### config.mk
export PLATFORM = asap7
export DESIGN_NAME = gpio_axi_v2_flat
export DESIGN_NICKNAME = d
export VERILOG_FILES = /design/src/rtl/gpio_axi_v2_if.sv /design/src/rtl/gpio_axi_v2.sv /design/src/flat_wrapper.sv
export SDC_FILE = /design/constraint.sdc
export NUM_CORES = 1
export LEC_CHECK = 0
export BUFFER_PORTS_ARGS = -buffer_cell BUFx2_ASAP7_75t_R
export CAP_MARGIN = 20
export CORE_MARGIN = 1
export CORE_UTILIZATION = 50
export CORNER = TC
export CTS_CLUSTER_SIZE = 25
export DETAILED_ROUTE_END_ITERATION = 12
export MAX_ROUTING_LAYER = M5
export PLACE_DENSITY = 0.79
export SYNTH_ARGS = -nofsm -noshare
export SYNTH_HDL_FRONTEND = slang
export SYNTH_SLANG_ARGS = --single-unit
### constraint.sdc
# times in ps, capacitances in fF
create_clock -name aclk -period 318 [get_ports aclk]
set_input_delay 95.4 -clock aclk [delete_from_list [all_inputs] [get_ports aclk]]
set_output_delay 95.4 -clock aclk [all_outputs]
set_load 3 [all_outputs]
### src/rtl/gpio_axi_v2_if.sv
// gpio_axi_v2_if: AXI4-Lite bus bundle; master drives requests, slave answers
interface gpio_axi_v2_if;
  logic [31:0] S_AWADDR;
  logic [2:0]  S_AWPROT;
  logic        S_AWVALID;
  logic        S_AWREADY;
  logic [31:0] S_WDATA;
  logic [3:0]  S_WSTRB;
  logic        S_WVALID;
  logic        S_WREADY;
  logic [1:0]  S_BRESP;
  logic        S_BVALID;
  logic        S_BREADY;
  logic [31:0] S_ARADDR;
  logic [2:0]  S_ARPROT;
  logic        S_ARVALID;
  logic        S_ARREADY;
  logic [31:0] S_RDATA;
  logic [1:0]  S_RRESP;
  logic        S_RVALID;
  logic        S_RREADY;
  modport slave (
    input  S_AWADDR, S_AWPROT, S_AWVALID, S_WDATA, S_WSTRB, S_WVALID, S_BREADY,
           S_ARADDR, S_ARPROT, S_ARVALID, S_RREADY,
    output S_AWREADY, S_WREADY, S_BRESP, S_BVALID, S_ARREADY, S_RDATA, S_RRESP, S_RVALID
  );
  modport master (
    output S_AWADDR, S_AWPROT, S_AWVALID, S_WDATA, S_WSTRB, S_WVALID, S_BREADY,
           S_ARADDR, S_ARPROT, S_ARVALID, S_RREADY,
    input  S_AWREADY, S_WREADY, S_BRESP, S_BVALID, S_ARREADY, S_RDATA, S_RRESP, S_RVALID
  );
endinterface

### src/rtl/gpio_axi_v2.sv
// gpio_axi_v2: AXI4-Lite GPIO with set/clear/toggle, input synchronisers and optional pin interrupts
// Ports: aclk, aresetn (async assert, active-low); s (AXI4-Lite slave); gpio_in (async pads);
//   gpio_out (OUT), gpio_oe (DIR, 1 = drive); irq (registered OR of STATUS & EN).
// Define GPIO_AXI_V2_IRQ_EN to build the interrupt block (offsets 0x18..0x2C).
module gpio_axi_v2 #(
  parameter int WIDTH = 32,
  parameter int SYNC_STAGES = 2,
  parameter logic [WIDTH-1:0] OUT_RESET = '0
) (
  input  logic             aclk,
  input  logic             aresetn,
  gpio_axi_v2_if.slave     s,
  input  logic [WIDTH-1:0] gpio_in,
  output logic [WIDTH-1:0] gpio_out,
  output logic [WIDTH-1:0] gpio_oe,
  output logic             irq
);
  typedef enum logic [1:0] {W_IDLE, W_WAITW, W_WAITA, W_RESP} w_state_e;
  typedef enum logic {R_IDLE, R_RESP} r_state_e;
  w_state_e w_q, w_d;
  r_state_e r_q, r_d;
  logic awready_q, wready_q, arready_q, aw_hs, w_hs, ar_hs, wr, unused_ok;
  logic [31:0] awaddr_q, wdata_q, rdata_q, rdata_d, wa, wd, m;
  logic [3:0] wstrb_q, ws, widx, ridx;
  logic [1:0] bresp_q, rresp_q;
  logic [WIDTH-1:0] dir_q, out_q, out_d, in_s, wv, mv;
  logic [SYNC_STAGES-1:0][WIDTH-1:0] sync_q;
`ifdef GPIO_AXI_V2_IRQ_EN
  logic [WIDTH-1:0] en_q, type_q, pol_q, both_q, status_q, prev_q, rise, fall, ev, w1c;
  logic [2:0] arm_q;
  logic armed, irq_q;
`endif
  assign aw_hs = s.S_AWVALID & awready_q;
  assign w_hs = s.S_WVALID & wready_q;
  assign ar_hs = s.S_ARVALID & arready_q;
  // a handshake landing this cycle is used directly, otherwise the held copy
  assign wa = aw_hs ? s.S_AWADDR : awaddr_q;
  assign wd = w_hs ? s.S_WDATA : wdata_q;
  assign ws = w_hs ? s.S_WSTRB : wstrb_q;
  assign m = {{8{ws[3]}}, {8{ws[2]}}, {8{ws[1]}}, {8{ws[0]}}};
  assign mv = m[WIDTH-1:0];
  assign wv = wd[WIDTH-1:0] & mv;
  assign widx = wa[5:2];
  assign ridx = s.S_ARADDR[5:2];
  assign in_s = sync_q[SYNC_STAGES-1];
  assign unused_ok = ^{s.S_AWPROT, s.S_ARPROT, wa[31:6], wa[1:0], s.S_ARADDR[31:6], s.S_ARADDR[1:0]};
  always_comb begin
    w_d = w_q;
    case (w_q)
      W_IDLE:  w_d = aw_hs && w_hs ? W_RESP : aw_hs ? W_WAITW : w_hs ? W_WAITA : W_IDLE;
      W_WAITW: w_d = w_hs ? W_RESP : W_WAITW;
      W_WAITA: w_d = aw_hs ? W_RESP : W_WAITA;
      default: w_d = s.S_BREADY ? W_IDLE : W_RESP;
    endcase
  end
  assign r_d = r_q == R_IDLE ? (ar_hs ? R_RESP : R_IDLE) : (s.S_RREADY ? R_IDLE : R_RESP);
  assign wr = w_q != W_RESP && w_d == W_RESP;
  assign out_d = !wr ? out_q : widx == 4'd1 ? (out_q & ~mv) | wv : widx == 4'd3 ? out_q | wv :
                 widx == 4'd4 ? out_q & ~wv : widx == 4'd5 ? out_q ^ wv : out_q;
  always_comb begin
    rdata_d = '0;
    case (ridx)
      4'd0:    rdata_d = 32'(dir_q);
      4'd1:    rdata_d = 32'(out_q);
      4'd2:    rdata_d = 32'(in_s);
`ifdef GPIO_AXI_V2_IRQ_EN
      4'd6:    rdata_d = 32'(en_q);
      4'd7:    rdata_d = 32'(type_q);
      4'd8:    rdata_d = 32'(pol_q);
      4'd9:    rdata_d = 32'(both_q);
      4'd10:   rdata_d = 32'(status_q);
      4'd11:   rdata_d = 32'(status_q & en_q);
`endif
      default: rdata_d = '0;
    endcase
  end
  always_ff @(posedge aclk or negedge aresetn)
    if (!aresetn) begin
      w_q <= W_IDLE;
      r_q <= R_IDLE;
      awready_q <= 1'b0;
      wready_q <= 1'b0;
      arready_q <= 1'b0;
      awaddr_q <= '0;
      wdata_q <= '0;
      wstrb_q <= '0;
      bresp_q <= '0;
      rresp_q <= '0;
      rdata_q <= '0;
      dir_q <= '0;
      out_q <= OUT_RESET;
      sync_q <= '0;
    end else begin
      w_q <= w_d;
      r_q <= r_d;
      awready_q <= w_d == W_IDLE || w_d == W_WAITA;
      wready_q <= w_d == W_IDLE || w_d == W_WAITW;
      arready_q <= r_d == R_IDLE;
      if (aw_hs) awaddr_q <= s.S_AWADDR;
      if (w_hs) begin
        wdata_q <= s.S_WDATA;
        wstrb_q <= s.S_WSTRB;
      end
      if (wr) bresp_q <= widx >= 4'd12 ? 2'b10 : 2'b00;
      if (ar_hs) begin
        rdata_q <= rdata_d;
        rresp_q <= ridx >= 4'd12 ? 2'b10 : 2'b00;
      end
      dir_q <= wr && widx == 4'd0 ? (dir_q & ~mv) | wv : dir_q;
      out_q <= out_d;
      sync_q <= {sync_q[SYNC_STAGES-2:0], gpio_in};
    end
`ifdef GPIO_AXI_V2_IRQ_EN
  // edges are ignored until the synchroniser has flushed the zeros it held in reset
  assign armed = arm_q == 3'(SYNC_STAGES + 1);
  assign rise = in_s & ~prev_q;
  assign fall = ~in_s & prev_q;
  assign ev = (type_q & {WIDTH{armed}} & ((both_q & (rise | fall)) | (~both_q & pol_q & rise) |
              (~both_q & ~pol_q & fall))) | (~type_q & ~(pol_q ^ in_s));
  assign w1c = wr && widx == 4'd10 ? wv : '0;
  always_ff @(posedge aclk or negedge aresetn)
    if (!aresetn) begin
      arm_q <= '0;
      prev_q <= '0;
      en_q <= '0;
      type_q <= '0;
      pol_q <= '0;
      both_q <= '0;
      status_q <= '0;
      irq_q <= 1'b0;
    end else begin
      arm_q <= armed ? arm_q : arm_q + 3'd1;
      prev_q <= in_s;
      en_q <= wr && widx == 4'd6 ? (en_q & ~mv) | wv : en_q;
      type_q <= wr && widx == 4'd7 ? (type_q & ~mv) | wv : type_q;
      pol_q <= wr && widx == 4'd8 ? (pol_q & ~mv) | wv : pol_q;
      both_q <= wr && widx == 4'd9 ? (both_q & ~mv) | wv : both_q;
      status_q <= (status_q & ~w1c) | ev;
      irq_q <= |(status_q & en_q);
    end
  assign irq = irq_q;
`else
  assign irq = 1'b0;
`endif
  assign s.S_AWREADY = awready_q;
  assign s.S_WREADY = wready_q;
  assign s.S_BVALID = w_q == W_RESP;
  assign s.S_BRESP = bresp_q;
  assign s.S_ARREADY = arready_q;
  assign s.S_RVALID = r_q == R_RESP;
  assign s.S_RDATA = rdata_q;
  assign s.S_RRESP = rresp_q;
  assign gpio_out = out_q;
  assign gpio_oe = dir_q;
endmodule
### src/flat_wrapper.sv
// flat-port wrapper written by rule: the top's interface ports become plain ports
module gpio_axi_v2_flat 
#(
  parameter int WIDTH = 32,
  parameter int SYNC_STAGES = 2,
  parameter logic [WIDTH-1:0] OUT_RESET = '0
)
  (aclk, aresetn, gpio_in, gpio_out, gpio_oe, irq, s_S_AWADDR, s_S_AWPROT, s_S_AWVALID, s_S_WDATA, s_S_WSTRB, s_S_WVALID, s_S_BREADY, s_S_ARADDR, s_S_ARPROT, s_S_ARVALID, s_S_RREADY, s_S_AWREADY, s_S_WREADY, s_S_BRESP, s_S_BVALID, s_S_ARREADY, s_S_RDATA, s_S_RRESP, s_S_RVALID);
  gpio_axi_v2_if s_i ();
  input  logic aclk;
  input  logic aresetn;
  input  logic [WIDTH-1:0] gpio_in;
  output logic [WIDTH-1:0] gpio_out;
  output logic [WIDTH-1:0] gpio_oe;
  output logic irq;
  input wire logic [$bits(s_i.S_AWADDR)-1:0] s_S_AWADDR;
  input wire logic [$bits(s_i.S_AWPROT)-1:0] s_S_AWPROT;
  input wire logic [$bits(s_i.S_AWVALID)-1:0] s_S_AWVALID;
  input wire logic [$bits(s_i.S_WDATA)-1:0] s_S_WDATA;
  input wire logic [$bits(s_i.S_WSTRB)-1:0] s_S_WSTRB;
  input wire logic [$bits(s_i.S_WVALID)-1:0] s_S_WVALID;
  input wire logic [$bits(s_i.S_BREADY)-1:0] s_S_BREADY;
  input wire logic [$bits(s_i.S_ARADDR)-1:0] s_S_ARADDR;
  input wire logic [$bits(s_i.S_ARPROT)-1:0] s_S_ARPROT;
  input wire logic [$bits(s_i.S_ARVALID)-1:0] s_S_ARVALID;
  input wire logic [$bits(s_i.S_RREADY)-1:0] s_S_RREADY;
  output wire logic [$bits(s_i.S_AWREADY)-1:0] s_S_AWREADY;
  output wire logic [$bits(s_i.S_WREADY)-1:0] s_S_WREADY;
  output wire logic [$bits(s_i.S_BRESP)-1:0] s_S_BRESP;
  output wire logic [$bits(s_i.S_BVALID)-1:0] s_S_BVALID;
  output wire logic [$bits(s_i.S_ARREADY)-1:0] s_S_ARREADY;
  output wire logic [$bits(s_i.S_RDATA)-1:0] s_S_RDATA;
  output wire logic [$bits(s_i.S_RRESP)-1:0] s_S_RRESP;
  output wire logic [$bits(s_i.S_RVALID)-1:0] s_S_RVALID;
  assign s_i.S_AWADDR = s_S_AWADDR;
  assign s_i.S_AWPROT = s_S_AWPROT;
  assign s_i.S_AWVALID = s_S_AWVALID;
  assign s_i.S_WDATA = s_S_WDATA;
  assign s_i.S_WSTRB = s_S_WSTRB;
  assign s_i.S_WVALID = s_S_WVALID;
  assign s_i.S_BREADY = s_S_BREADY;
  assign s_i.S_ARADDR = s_S_ARADDR;
  assign s_i.S_ARPROT = s_S_ARPROT;
  assign s_i.S_ARVALID = s_S_ARVALID;
  assign s_i.S_RREADY = s_S_RREADY;
  assign s_S_AWREADY = s_i.S_AWREADY;
  assign s_S_WREADY = s_i.S_WREADY;
  assign s_S_BRESP = s_i.S_BRESP;
  assign s_S_BVALID = s_i.S_BVALID;
  assign s_S_ARREADY = s_i.S_ARREADY;
  assign s_S_RDATA = s_i.S_RDATA;
  assign s_S_RRESP = s_i.S_RRESP;
  assign s_S_RVALID = s_i.S_RVALID;
  gpio_axi_v2 #(.WIDTH(WIDTH), .SYNC_STAGES(SYNC_STAGES), .OUT_RESET(OUT_RESET)) u_core (.aclk(aclk), .aresetn(aresetn), .s(s_i), .gpio_in(gpio_in), .gpio_out(gpio_out), .gpio_oe(gpio_oe), .irq(irq));
endmodule
==> results of run 1 <==
-- routing by layer --
layer | up-vias | global-route usage, % | wire length [um]
M6 | 0 | - | 0
M4 | 143 | 2.501 | 390
M5 | 0 | 3.040 | 134
M2 | 5383 | 25.61 | 1056
M3 | 748 | 21.48 | 1518
M7 | - | - | 0
M1 | 3498 | - | -
-- sequential cells by signal (all words and copies together), names as in the netlist --
signal / cells
u_core.s.S_ARREADY: 1
u_core.wstrb_q: 4
u_core.sync_q: 32
u_core.s.S_RDATA: 32
u_core.w_q: 2
u_core.gpio_oe: 32
u_core.s.S_RRESP: 1
u_core.awaddr_q: 4
u_core.s.S_BRESP: 1
u_core.wdata_q: 32
u_core.gpio_out: 32
u_core.s.S_RVALID: 1
u_core.s.S_WREADY: 1
u_core.s.S_AWREADY: 1
u_core.in_s: 32
-- cells in the final DEF (no fill, tap or decap), drive strengths merged --
cell / n
AO32: 7
AND3: 7
NAND2: 69
AO22: 2
AOI21: 50
INV: 157
AO221: 24
AND5: 16
AO21: 9
NOR2: 4
TIEHI: 208
AOI211: 9
OA21: 79
NOR3: 1
OR2: 23
OAI21: 14
DFFASRHQN: 208
OR3: 5
BUF: 346
OR4: 8
TIELO: 3
OA22: 33
OA211: 34
AND4: 1
AND2: 4
-- stage by stage --
step	setup slack [ps]	instance area [um2]	hold slack [ps]	util (%)	total power, uW
2_1_floorplan	-1.022	145.8	46.63	-	2341
3_3_place_gp	-22.53	162.0	46.73	60.70	2658
3_5_place_dp	-23.11	162.0	47.05	60.70	2683
4_1_cts	-7.435	174.2	9.992	65.30	3382
5_1_grt	-14.44	177.4	6.845	66.47	3543
6_report	-8.388	177.4	11.36	66.47	3430
-- kinds of logic after synthesis --
kind of cell,Yosys count,synth area share [%]
AO/OA/AOI/OAI,261,23.05
flip-flops,208,57.86
AND/OR/NAND/NOR,138,9.491
other,2,0.06420
buffers and inverters,231,9.533
-- Yosys cell counts, drive strengths merged (8+ instances only) --
library cell,n,share of area (%)
DFFASRHQN,208,58
INV,154,5.0
OA21,79,5.9
BUF,77,4.5
NAND2,69,4.5
AOI21,50,4.3
OA211,34,2.9
OA22,33,3.5
AO221,24,2.7
OR2,23,1.5
AND5,16,1.4
OAI21,14,1.2
AO21,9,0.59
AOI211,9,1.2
OR4,8,0.60
-- worst max-delay path, cell delays in order, from the launching register on --
cell and delay (ps):
DFFASRHQNx1 80, BUFx3 31, OR4x1 41, AO22x2 34, OR4x1 46, BUFx6f 29
NAND2x2 16, OA21x2 23
-- power groups by stage --
stage / Sequential [uW] / Combinational, uW / Clock, uW
finish: 1280 / 1510 / 641
detailed placement: 1310 / 1380 / 0
global route: 1300 / 1580 / 671
CTS: 1290 / 1450 / 646
floorplan: 1270 / 1070 / 0
global placement: 1300 / 1360 / 0
-- worst max path at each step --
stage / from / cells past startpoint / slack (ps) / end
floorplan: s_S_AWVALID / 7 / -1 / u_core.gpio_out[8]
CTS: u_core.s.S_AWREADY / 7 / -7 / u_core.gpio_oe[9]
global placement: s_S_AWVALID / 8 / -23 / u_core.gpio_out[5]
detailed placement: s_S_AWVALID / 8 / -23 / u_core.gpio_out[2]
global route: u_core.s.S_AWREADY / 7 / -14 / u_core.gpio_out[13]
finish: u_core.s.S_AWREADY / 7 / -8 / u_core.gpio_oe[8]
-- cell type report --
cell class	instances	share of cell area, %
clock buffer	42	3.560
multi-input combinational	399	26.56
sequential	208	44.46
tap	120	1.973
inverter	154	3.856
clock inverter	3	0.1233
timing repair buffer	304	14.26
tie	211	5.204
-- what timing repair did --
item / in CTS / in global routing
pin swaps: 13 / 15
endpoints found under the setup margin: 57 / 74
hold endpoints to repair: 32 / 0
hold buffers: 32 / 0
setup buffers: 16 / 18
gates resized for setup: 22 / 29
gates cloned: 3 / 1
==> impl_metrics.yaml, run 1 <==
worst_setup_path:
  reg2reg_slack_ps: -8
  reg2reg_to: "u_core.gpio_oe[8]"
  cp-start-kind: "register"
  crit_arrival_ps: 403
  critPathKind: "register to register"
  reg2reg_from: "u_core.s.S_AWREADY"
  end_kind: "register"
  required_ps: 394
  reg2regPathDepth: 7
  path_max_fanout: 7
floorplan:
  io_pins: 251
  dieArea_um2: 342.5
  fp.coreArea_um2: 266.8
  die_x_um: 18.51
  start_util_pct: 51.07
  rows: 60
  die_h_um: 18.51
timing:
  fin_crit_sh_pct: 102.6
  period_minus_slack_ps: 326.4
  hold_violations: 0
  setup_ws_ps: -8.388
  worst_slew_pin_slew_ps: 145.1
  slew-limit-headroom_pct: 54.66
  max_freq_mhz: 3064
  finalSetupViolations: 34
  rsz0062_at_grt: "true"
  final_max_slew_viol_count: 0
  finClkSkew_ps: 7.776
  fin_tns_setup_ps: -133.0
cts:
  clk_path_buf_depth: 3
  clkLatencyLatePin_ps: 98
  clk_pin_slew_ps: 15
  cts_tree: "built"
  cts_htree_levels: 1
  cts-buffers-inserted: 25
  clock-sinks: 208
  cts_root_buf: "BUFx4"
finish:
  multi_input_area_um2: 47.11
  regArea_um2: 78.85
  final_nets: 1448
  fillerInstances: 1313
  drive_above_1_share_pct: 42.92
  areaGrowthSynthToFinish_pct: 30.15
  insertedDiodeCount: 0
  fin_cells: 1441
route:
  post_drt_wl_per_cell_um: 2.151
  drt_iter0_markers: 301
  num_vias: 9772
  ant_nets: 0
  drc: 0
  first_pass_iters: 4
  vias_per_cell: 6.781
  drt-total-wl_um: 3099
place:
  dp.cells: 1326
  gp_congestion: 0.6017
  port_buffers: 185
  dp_hpwl_um: 2093
power:
  p_sw_share_pct: 36.87
  p_sw_uw: 1265
  intPower_uw: 2165
  p_seq_share_pct: 37.4
  power_density_nw_per_um2: 19340
  p_leak_uw: 0.1332
  p_clk_share_pct: 18.7
  power_frac_comb_pct: 43.9
  ir_worst_vdd_v: 0.01015
logic_synthesis:
  async_reset_ff_share_pct: 100.0
  synth.distinct_cells: 37
  yosys_warnings: 1
  synth.avg_cell_area_um2: 0.1622
  ys_seq_area_share_pct: 57.86
  ys_ff_latch: 208
  synth_cells: 840
  synth_ff_type: "DFFASRHQNx1"
  synth.cell_area_um2: 136.3
grt:
  grt_usage_pct: 13.93
  grt-ovfl-total: 0
  grt_pass1_vias: 9070
  grt_pass1_wl_um: 4766
  grt_max_degree: 60
flow_run:
  maxCapViolations: 0
outcome:
  status: "finished, violations left"
  violations: "negative setup slack"
min_path:
  min_path_type: "input port to async pin"
(Power assumes the default switching activity.)
==> inputs of run 2 (changes only) <==
--- a/config.mk
+++ b/config.mk
@@ -13,7 +13,7 @@
 export CTS_CLUSTER_SIZE = 25
 export DETAILED_ROUTE_END_ITERATION = 12
 export MAX_ROUTING_LAYER = M5
-export PLACE_DENSITY = 0.79
+export PLACE_DENSITY = 0.9
 export SYNTH_ARGS = -nofsm -noshare
 export SYNTH_HDL_FRONTEND = slang
 export SYNTH_SLANG_ARGS = --single-unit
==> impl_metrics.yaml, run 2 (same netlist as run 1, synthesis figures left out) <==
outcome:
  status: "completed"
grt:
  grt_pass1_vias: 9161
  grt_pass1_wl_um: 4745
  grt-ovfl-total: 0
  grt_max_degree: 51
  grt_usage_pct: 13.87
floorplan:
  start_util_pct: 51.07
  rows: 60
  io_pins: 251
  fp.coreArea_um2: 266.8
  die_x_um: 18.51
  die_h_um: 18.51
  dieArea_um2: 342.5
cts:
  clk_path_buf_depth: 3
  cts_tree: "built"
  cts_htree_levels: 1
  clkLatencyLatePin_ps: 96
  cts-buffers-inserted: 25
  clock-sinks: 208
  clk_pin_slew_ps: 15
  cts_root_buf: "BUFx4"
finish:
  insertedDiodeCount: 0
  layout.cells.most_common: "BUFx2"
  drive_above_1_share_pct: 40.67
  final_nets: 1443
  areaGrowthSynthToFinish_pct: 27.36
  final_cell_mix: "BUFx2 (219), DFFASRHQNx1 (208), TIEHIx1 (208)"
power:
  p_sw_uw: 1229
  p_leak_uw: 0.1290
  power_density_nw_per_um2: 19310
  intPower_uw: 2122
  p_seq_share_pct: 38.2
  power_frac_comb_pct: 43.8
  ir_worst_vdd_v: 0.009564
  p_sw_share_pct: 36.67
  p_clk_share_pct: 18.0
worst_setup_path:
  reg2reg_to: "u_core.gpio_oe[18]"
  end_kind: "register"
  path_max_fanout: 8
  crit_chain: "BUFx6f, OA21x2, OR3x1, OR4x1, BUFx6f, NAND2x1, OA21x2"
  critPathSlowestCell: "DFFASRHQNx1"
  required_ps: 392
  reg2regPathDepth: 7
  critPathKind: "register to register"
  crit_arrival_ps: 392
  cp_slowest_stage_delay_ps: 74
  reg2reg_from: "u_core.s.S_AWREADY"
  cp-start-kind: "register"
  reg2reg_slack_ps: 0.9
  crit_cells: 7
  cp.buffers_inverters: 2
  crit_family: "simple AND/OR/NAND/NOR gates"
place:
  gp_congestion: 0.5962
  dp_slack_ps: -26.08
  port_buffers: 185
  dp_hpwl_um: 2116
flow_run:
  maxCapViolations: 0
route:
  drt-total-wl_um: 3119
  num_vias: 9867
  drc: 0
  drt_iter0_markers: 359
  first_pass_iters: 4
  post_drt_wl_per_cell_um: 2.177
  vias_per_cell: 6.886
  ant_nets: 0
timing:
  rsz0062_at_grt: "true"
  fin_tns_setup_ps: 0
  setup_ws_ps: 0.8553
  period_minus_slack_ps: 317.1
  finClkSkew_ps: 6.600
  max_freq_mhz: 3153
  slew-limit-headroom_pct: 56.06
  final_max_slew_viol_count: 0
  finalSetupViolations: 0
  fin_crit_sh_pct: 99.73
  worst_slew_pin_slew_ps: 140.6
  hold_violations: 0
min_path:
  min_path_type: "input port to async pin"
## run 2: cell count changes in the layout (fill, tap and decap cells not counted), sizes merged
cell  before  now
BUF      346  341
INV      157  154
## run 2: worst reg2reg max path: cells and delay by family, from the launching register on
family | cells | stage delay (ps)
simple gates | 3 | 114
flops | 1 | 74
buf+inv | 2 | 58
compound gates | 2 | 50
## run 2: per-stage QoR
stage / power (uW) / utilization, % / hold slack [ps] / std cells / cell area [um2]
global placement: 2649 / 60.68 / 46.95 / 1324 / 161.9
global route: 3455 / 65.04 / 5.457 / 1433 / 173.5
detailed placement: 2678 / 60.68 / 47.24 / 1324 / 161.9
CTS: 3296 / 63.94 / 0.5042 / 1401 / 170.6
floorplan: 2341 / - / 46.63 / 1049 / 145.8
finish: 3351 / 65.04 / 6.817 / 1433 / 173.5
## run 2: final cells by class
| type | instances | area [um2] |
|---|---|---|
| fillers | 1196 | 93.27 |
| inverters | 154 | 6.823 |
| flip-flops and latches | 208 | 78.85 |
| well taps | 120 | 3.499 |
| repair buffers | 299 | 24.74 |
| multi-input cells | 399 | 44.47 |
| tie cells | 211 | 9.229 |
| clock buffers | 42 | 5.934 |
## run 2: power by group through the flow
| stage | Clock (uW) | Sequential, uW | Combinational, uW |
|---|---|---|---|
| 2_1_floorplan | 0 | 1270 | 1070 |
| 3_3_place_gp | 0 | 1300 | 1350 |
| 3_5_place_dp | 0 | 1310 | 1370 |
| 4_1_cts | 606 | 1290 | 1410 |
| 5_1_grt | 630 | 1290 | 1530 |
| 6_report | 603 | 1280 | 1470 |
## run 2: per-layer routing
| metal | routed length, um | global-route usage, % | vias to the layer above |
|---|---|---|---|
| M6 | 0 | - | 0 |
| M2 | 952 | 25.30 | 5308 |
| M3 | 1524 | 21.65 | 933 |
| M4 | 515 | 2.773 | 141 |
| M5 | 127 | 2.606 | 0 |
| M1 | - | - | 3485 |
| M7 | 0 | - | - |
## run 2: how the worst max path moves through the flow
stage                             start                 end  slack, ps
finish               u_core.s.S_AWREADY  u_core.gpio_oe[18]        0.9
floorplan                   s_S_AWVALID  u_core.gpio_out[8]         -1
CTS                 u_core.gpio_out[14]        gpio_out[14]       0.09
global placement            s_S_AWVALID   u_core.gpio_oe[8]        -23
detailed placement          s_S_AWVALID  u_core.gpio_out[1]        -26
global route         u_core.s.S_AWREADY  u_core.gpio_oe[19]         -6
## run 2: what timing repair did
item,4_1_cts,5_1_grt
endpoints found under the hold margin,30,2
hold buffers,30,2
pin swaps,1,7
gates cloned,0,2
setup endpoints to repair,35,56
gates resized for setup,3,11
setup buffers,5,28
==> inputs of run 3 (changes only) <==
--- a/config.mk
+++ b/config.mk
@@ -5,15 +5,15 @@
 export SDC_FILE = /design/constraint.sdc
 export NUM_CORES = 1
 export LEC_CHECK = 0
-export BUFFER_PORTS_ARGS = -buffer_cell BUFx2_ASAP7_75t_R
 export CAP_MARGIN = 20
 export CORE_MARGIN = 1
-export CORE_UTILIZATION = 50
+export CORE_UTILIZATION = 57
 export CORNER = TC
 export CTS_CLUSTER_SIZE = 25
 export DETAILED_ROUTE_END_ITERATION = 12
+export DONT_BUFFER_PORTS = 1
 export MAX_ROUTING_LAYER = M5
-export PLACE_DENSITY = 0.9
+export PLACE_DENSITY = 0.89
 export SYNTH_ARGS = -nofsm -noshare
 export SYNTH_HDL_FRONTEND = slang
 export SYNTH_SLANG_ARGS = --single-unit
==> impl_metrics.yaml, run 3 (same netlist as run 1, synthesis figures left out) <==
timing:
  hold_ws_ps: 8.083
  finClkSkew_ps: 9.868
  period_minus_slack_ps: 320.1
  slew-limit-headroom_pct: 45.60
  hold_violations: 0
  final_max_slew_viol_count: 0
  max_freq_mhz: 3124
  fin_tns_setup_ps: -10.48
  finalSetupViolations: 10
  rsz0062_at_grt: "true"
  setup_ws_ps: -2.105
  worst_slew_pin_slew_ps: 174.1
  fin_crit_sh_pct: 100.7
route:
  drt-total-wl_um: 3040
  vias_per_cell: 7.424
  num_vias: 9221
  post_drt_wl_per_cell_um: 2.448
  drt_iter0_markers: 305
  drc: 0
  first_pass_iters: 4
  ant_nets: 0
worst_setup_path:
  cp-endpoint: "u_core.gpio_oe[19]"
  path_max_fanout: 8
  critPathSlowestCell: "DFFASRHQNx1"
  end_kind: "register"
  cp-startpoint: "u_core.s.S_AWREADY"
  reg2reg_from: "u_core.s.S_AWREADY"
  cp.buffers_inverters: 2
  required_ps: 395
  critPathKind: "register to register"
  crit_chain: "BUFx3, OA21x2, OR3x2, OR4x1, BUFx6f, NAND2x1, OA21x2"
  reg2reg_to: "u_core.gpio_oe[19]"
  crit_arrival_ps: 398
  cp-start-kind: "register"
  reg2reg_slack_ps: -2
  crit_family: "simple AND/OR/NAND/NOR gates"
  reg2regPathDepth: 7
  crit_cells: 7
  cp_slowest_stage_delay_ps: 75
  crit_top_cell: "OA21x2"
place:
  dp_hpwl_um: 1926
  port_buffers: 0
  gp_congestion: 0.5807
grt:
  grt_pass1_vias: 8404
  grt-ovfl-total: 0
  grt_usage_pct: 14.96
  grt_max_degree: 209
  grt_pass1_wl_um: 4484
outcome:
  status: "finished, violations left"
  violations: "negative setup slack"
finish:
  final_nets: 1262
  fillerInstances: 1000
  regArea_um2: 78.85
  drive_above_1_share_pct: 32.48
  areaGrowthSynthToFinish_pct: 18.61
  insertedDiodeCount: 0
  final_util_pct: 69.45
  multi_input_area_um2: 45.65
  final_cell_mix: "DFFASRHQNx1 (208), TIEHIx1 (208), INVx1 (151)"
floorplan:
  die_x_um: 17.46
  fp.coreArea_um2: 232.7
  rows: 56
  dieArea_um2: 304.9
  io_pins: 251
  start_util_pct: 58.56
  die_h_um: 17.46
power:
  power_density_nw_per_um2: 19700
  p_leak_uw: 0.1128
  totalPowerFinal_uw: 3183
  ir_worst_vdd_v: 0.007946
cts:
  clock-sinks: 208
  clkLatencyLatePin_ps: 99
  cts-buffers-inserted: 24
  cts_tree: "built"
  cts_htree_levels: 1
  clk_pin_slew_ps: 17
  clk_path_buf_depth: 3
  cts_root_buf: "BUFx4"
flow_run:
  maxCapViolations: 0
min_path:
  min_path_type: "input port to register"
  holdPathStages: 1
run 3: cell type report:
cell class	instances	share of cell area (%)
Inverter	154	4.222
Tap cell	112	2.021
Clock buffer	39	3.888
Multi-Input combinational cell	399	28.25
Tie cell	211	5.710
Sequential cell	208	48.79
Timing Repair Buffer	119	7.127
run 3: worst min path at each step:
stage | startpoint | endpoint
6_report | s_S_WDATA[31] | u_core.wdata_q[31]
5_1_grt | s_S_WDATA[31] | u_core.wdata_q[31]
4_1_cts | s_S_AWADDR[5] | u_core.awaddr_q[5]
3_5_place_dp | u_core.sync_q[18] | u_core.in_s[18]
3_3_place_gp | u_core.sync_q[27] | u_core.in_s[27]
2_1_floorplan | u_core.sync_q[0] | u_core.in_s[0]
run 3: timing repair:
action	in CTS	in global routing
cloned	0	5
pin swaps	0	26
endpoints found under the hold margin	243	12
hold buffers	66	1
endpoints found under the setup margin	17	67
setup buffers	3	13
run 3: layer usage:
layer	wire length (um)	vias to the layer above	track usage, %	share of wire (%)
M1	-	3121	-	-
M2	956	5078	26.79	31
M3	1442	879	22.69	47
M4	476	143	3.696	16
M5	164	0	3.609	5.4
M6	0	0	-	0
M7	0	-	-	0
run 3: report_power, final:
part	leakage [uW]	internal (uW)	total [uW]	switching, uW
registers	0.0390	1090	1300	206
logic	0.0653	521	1250	726
clock network	0.00848	374	638	264
total	0.113	1990	3180	1200
run 3: stage by stage:
stage	instances	setup slack, ps	area [um2]
after floorplan	1049	-1.022	145.8
after global placement	1113	-0.8519	145.8
after detailed placement	1113	-3.087	145.8
after CTS	1221	1.350	157.3
after global routing	1242	-10.03	161.6
final	1242	-2.105	161.6
run 3: worst register-to-register path: stages, from the launching register on:
cell	delay, ps
DFFASRHQNx1	75
BUFx3	30
OA21x2	29
OR3x2	44
OR4x1	52
BUFx6f	29
NAND2x1	20
OA21x2	23
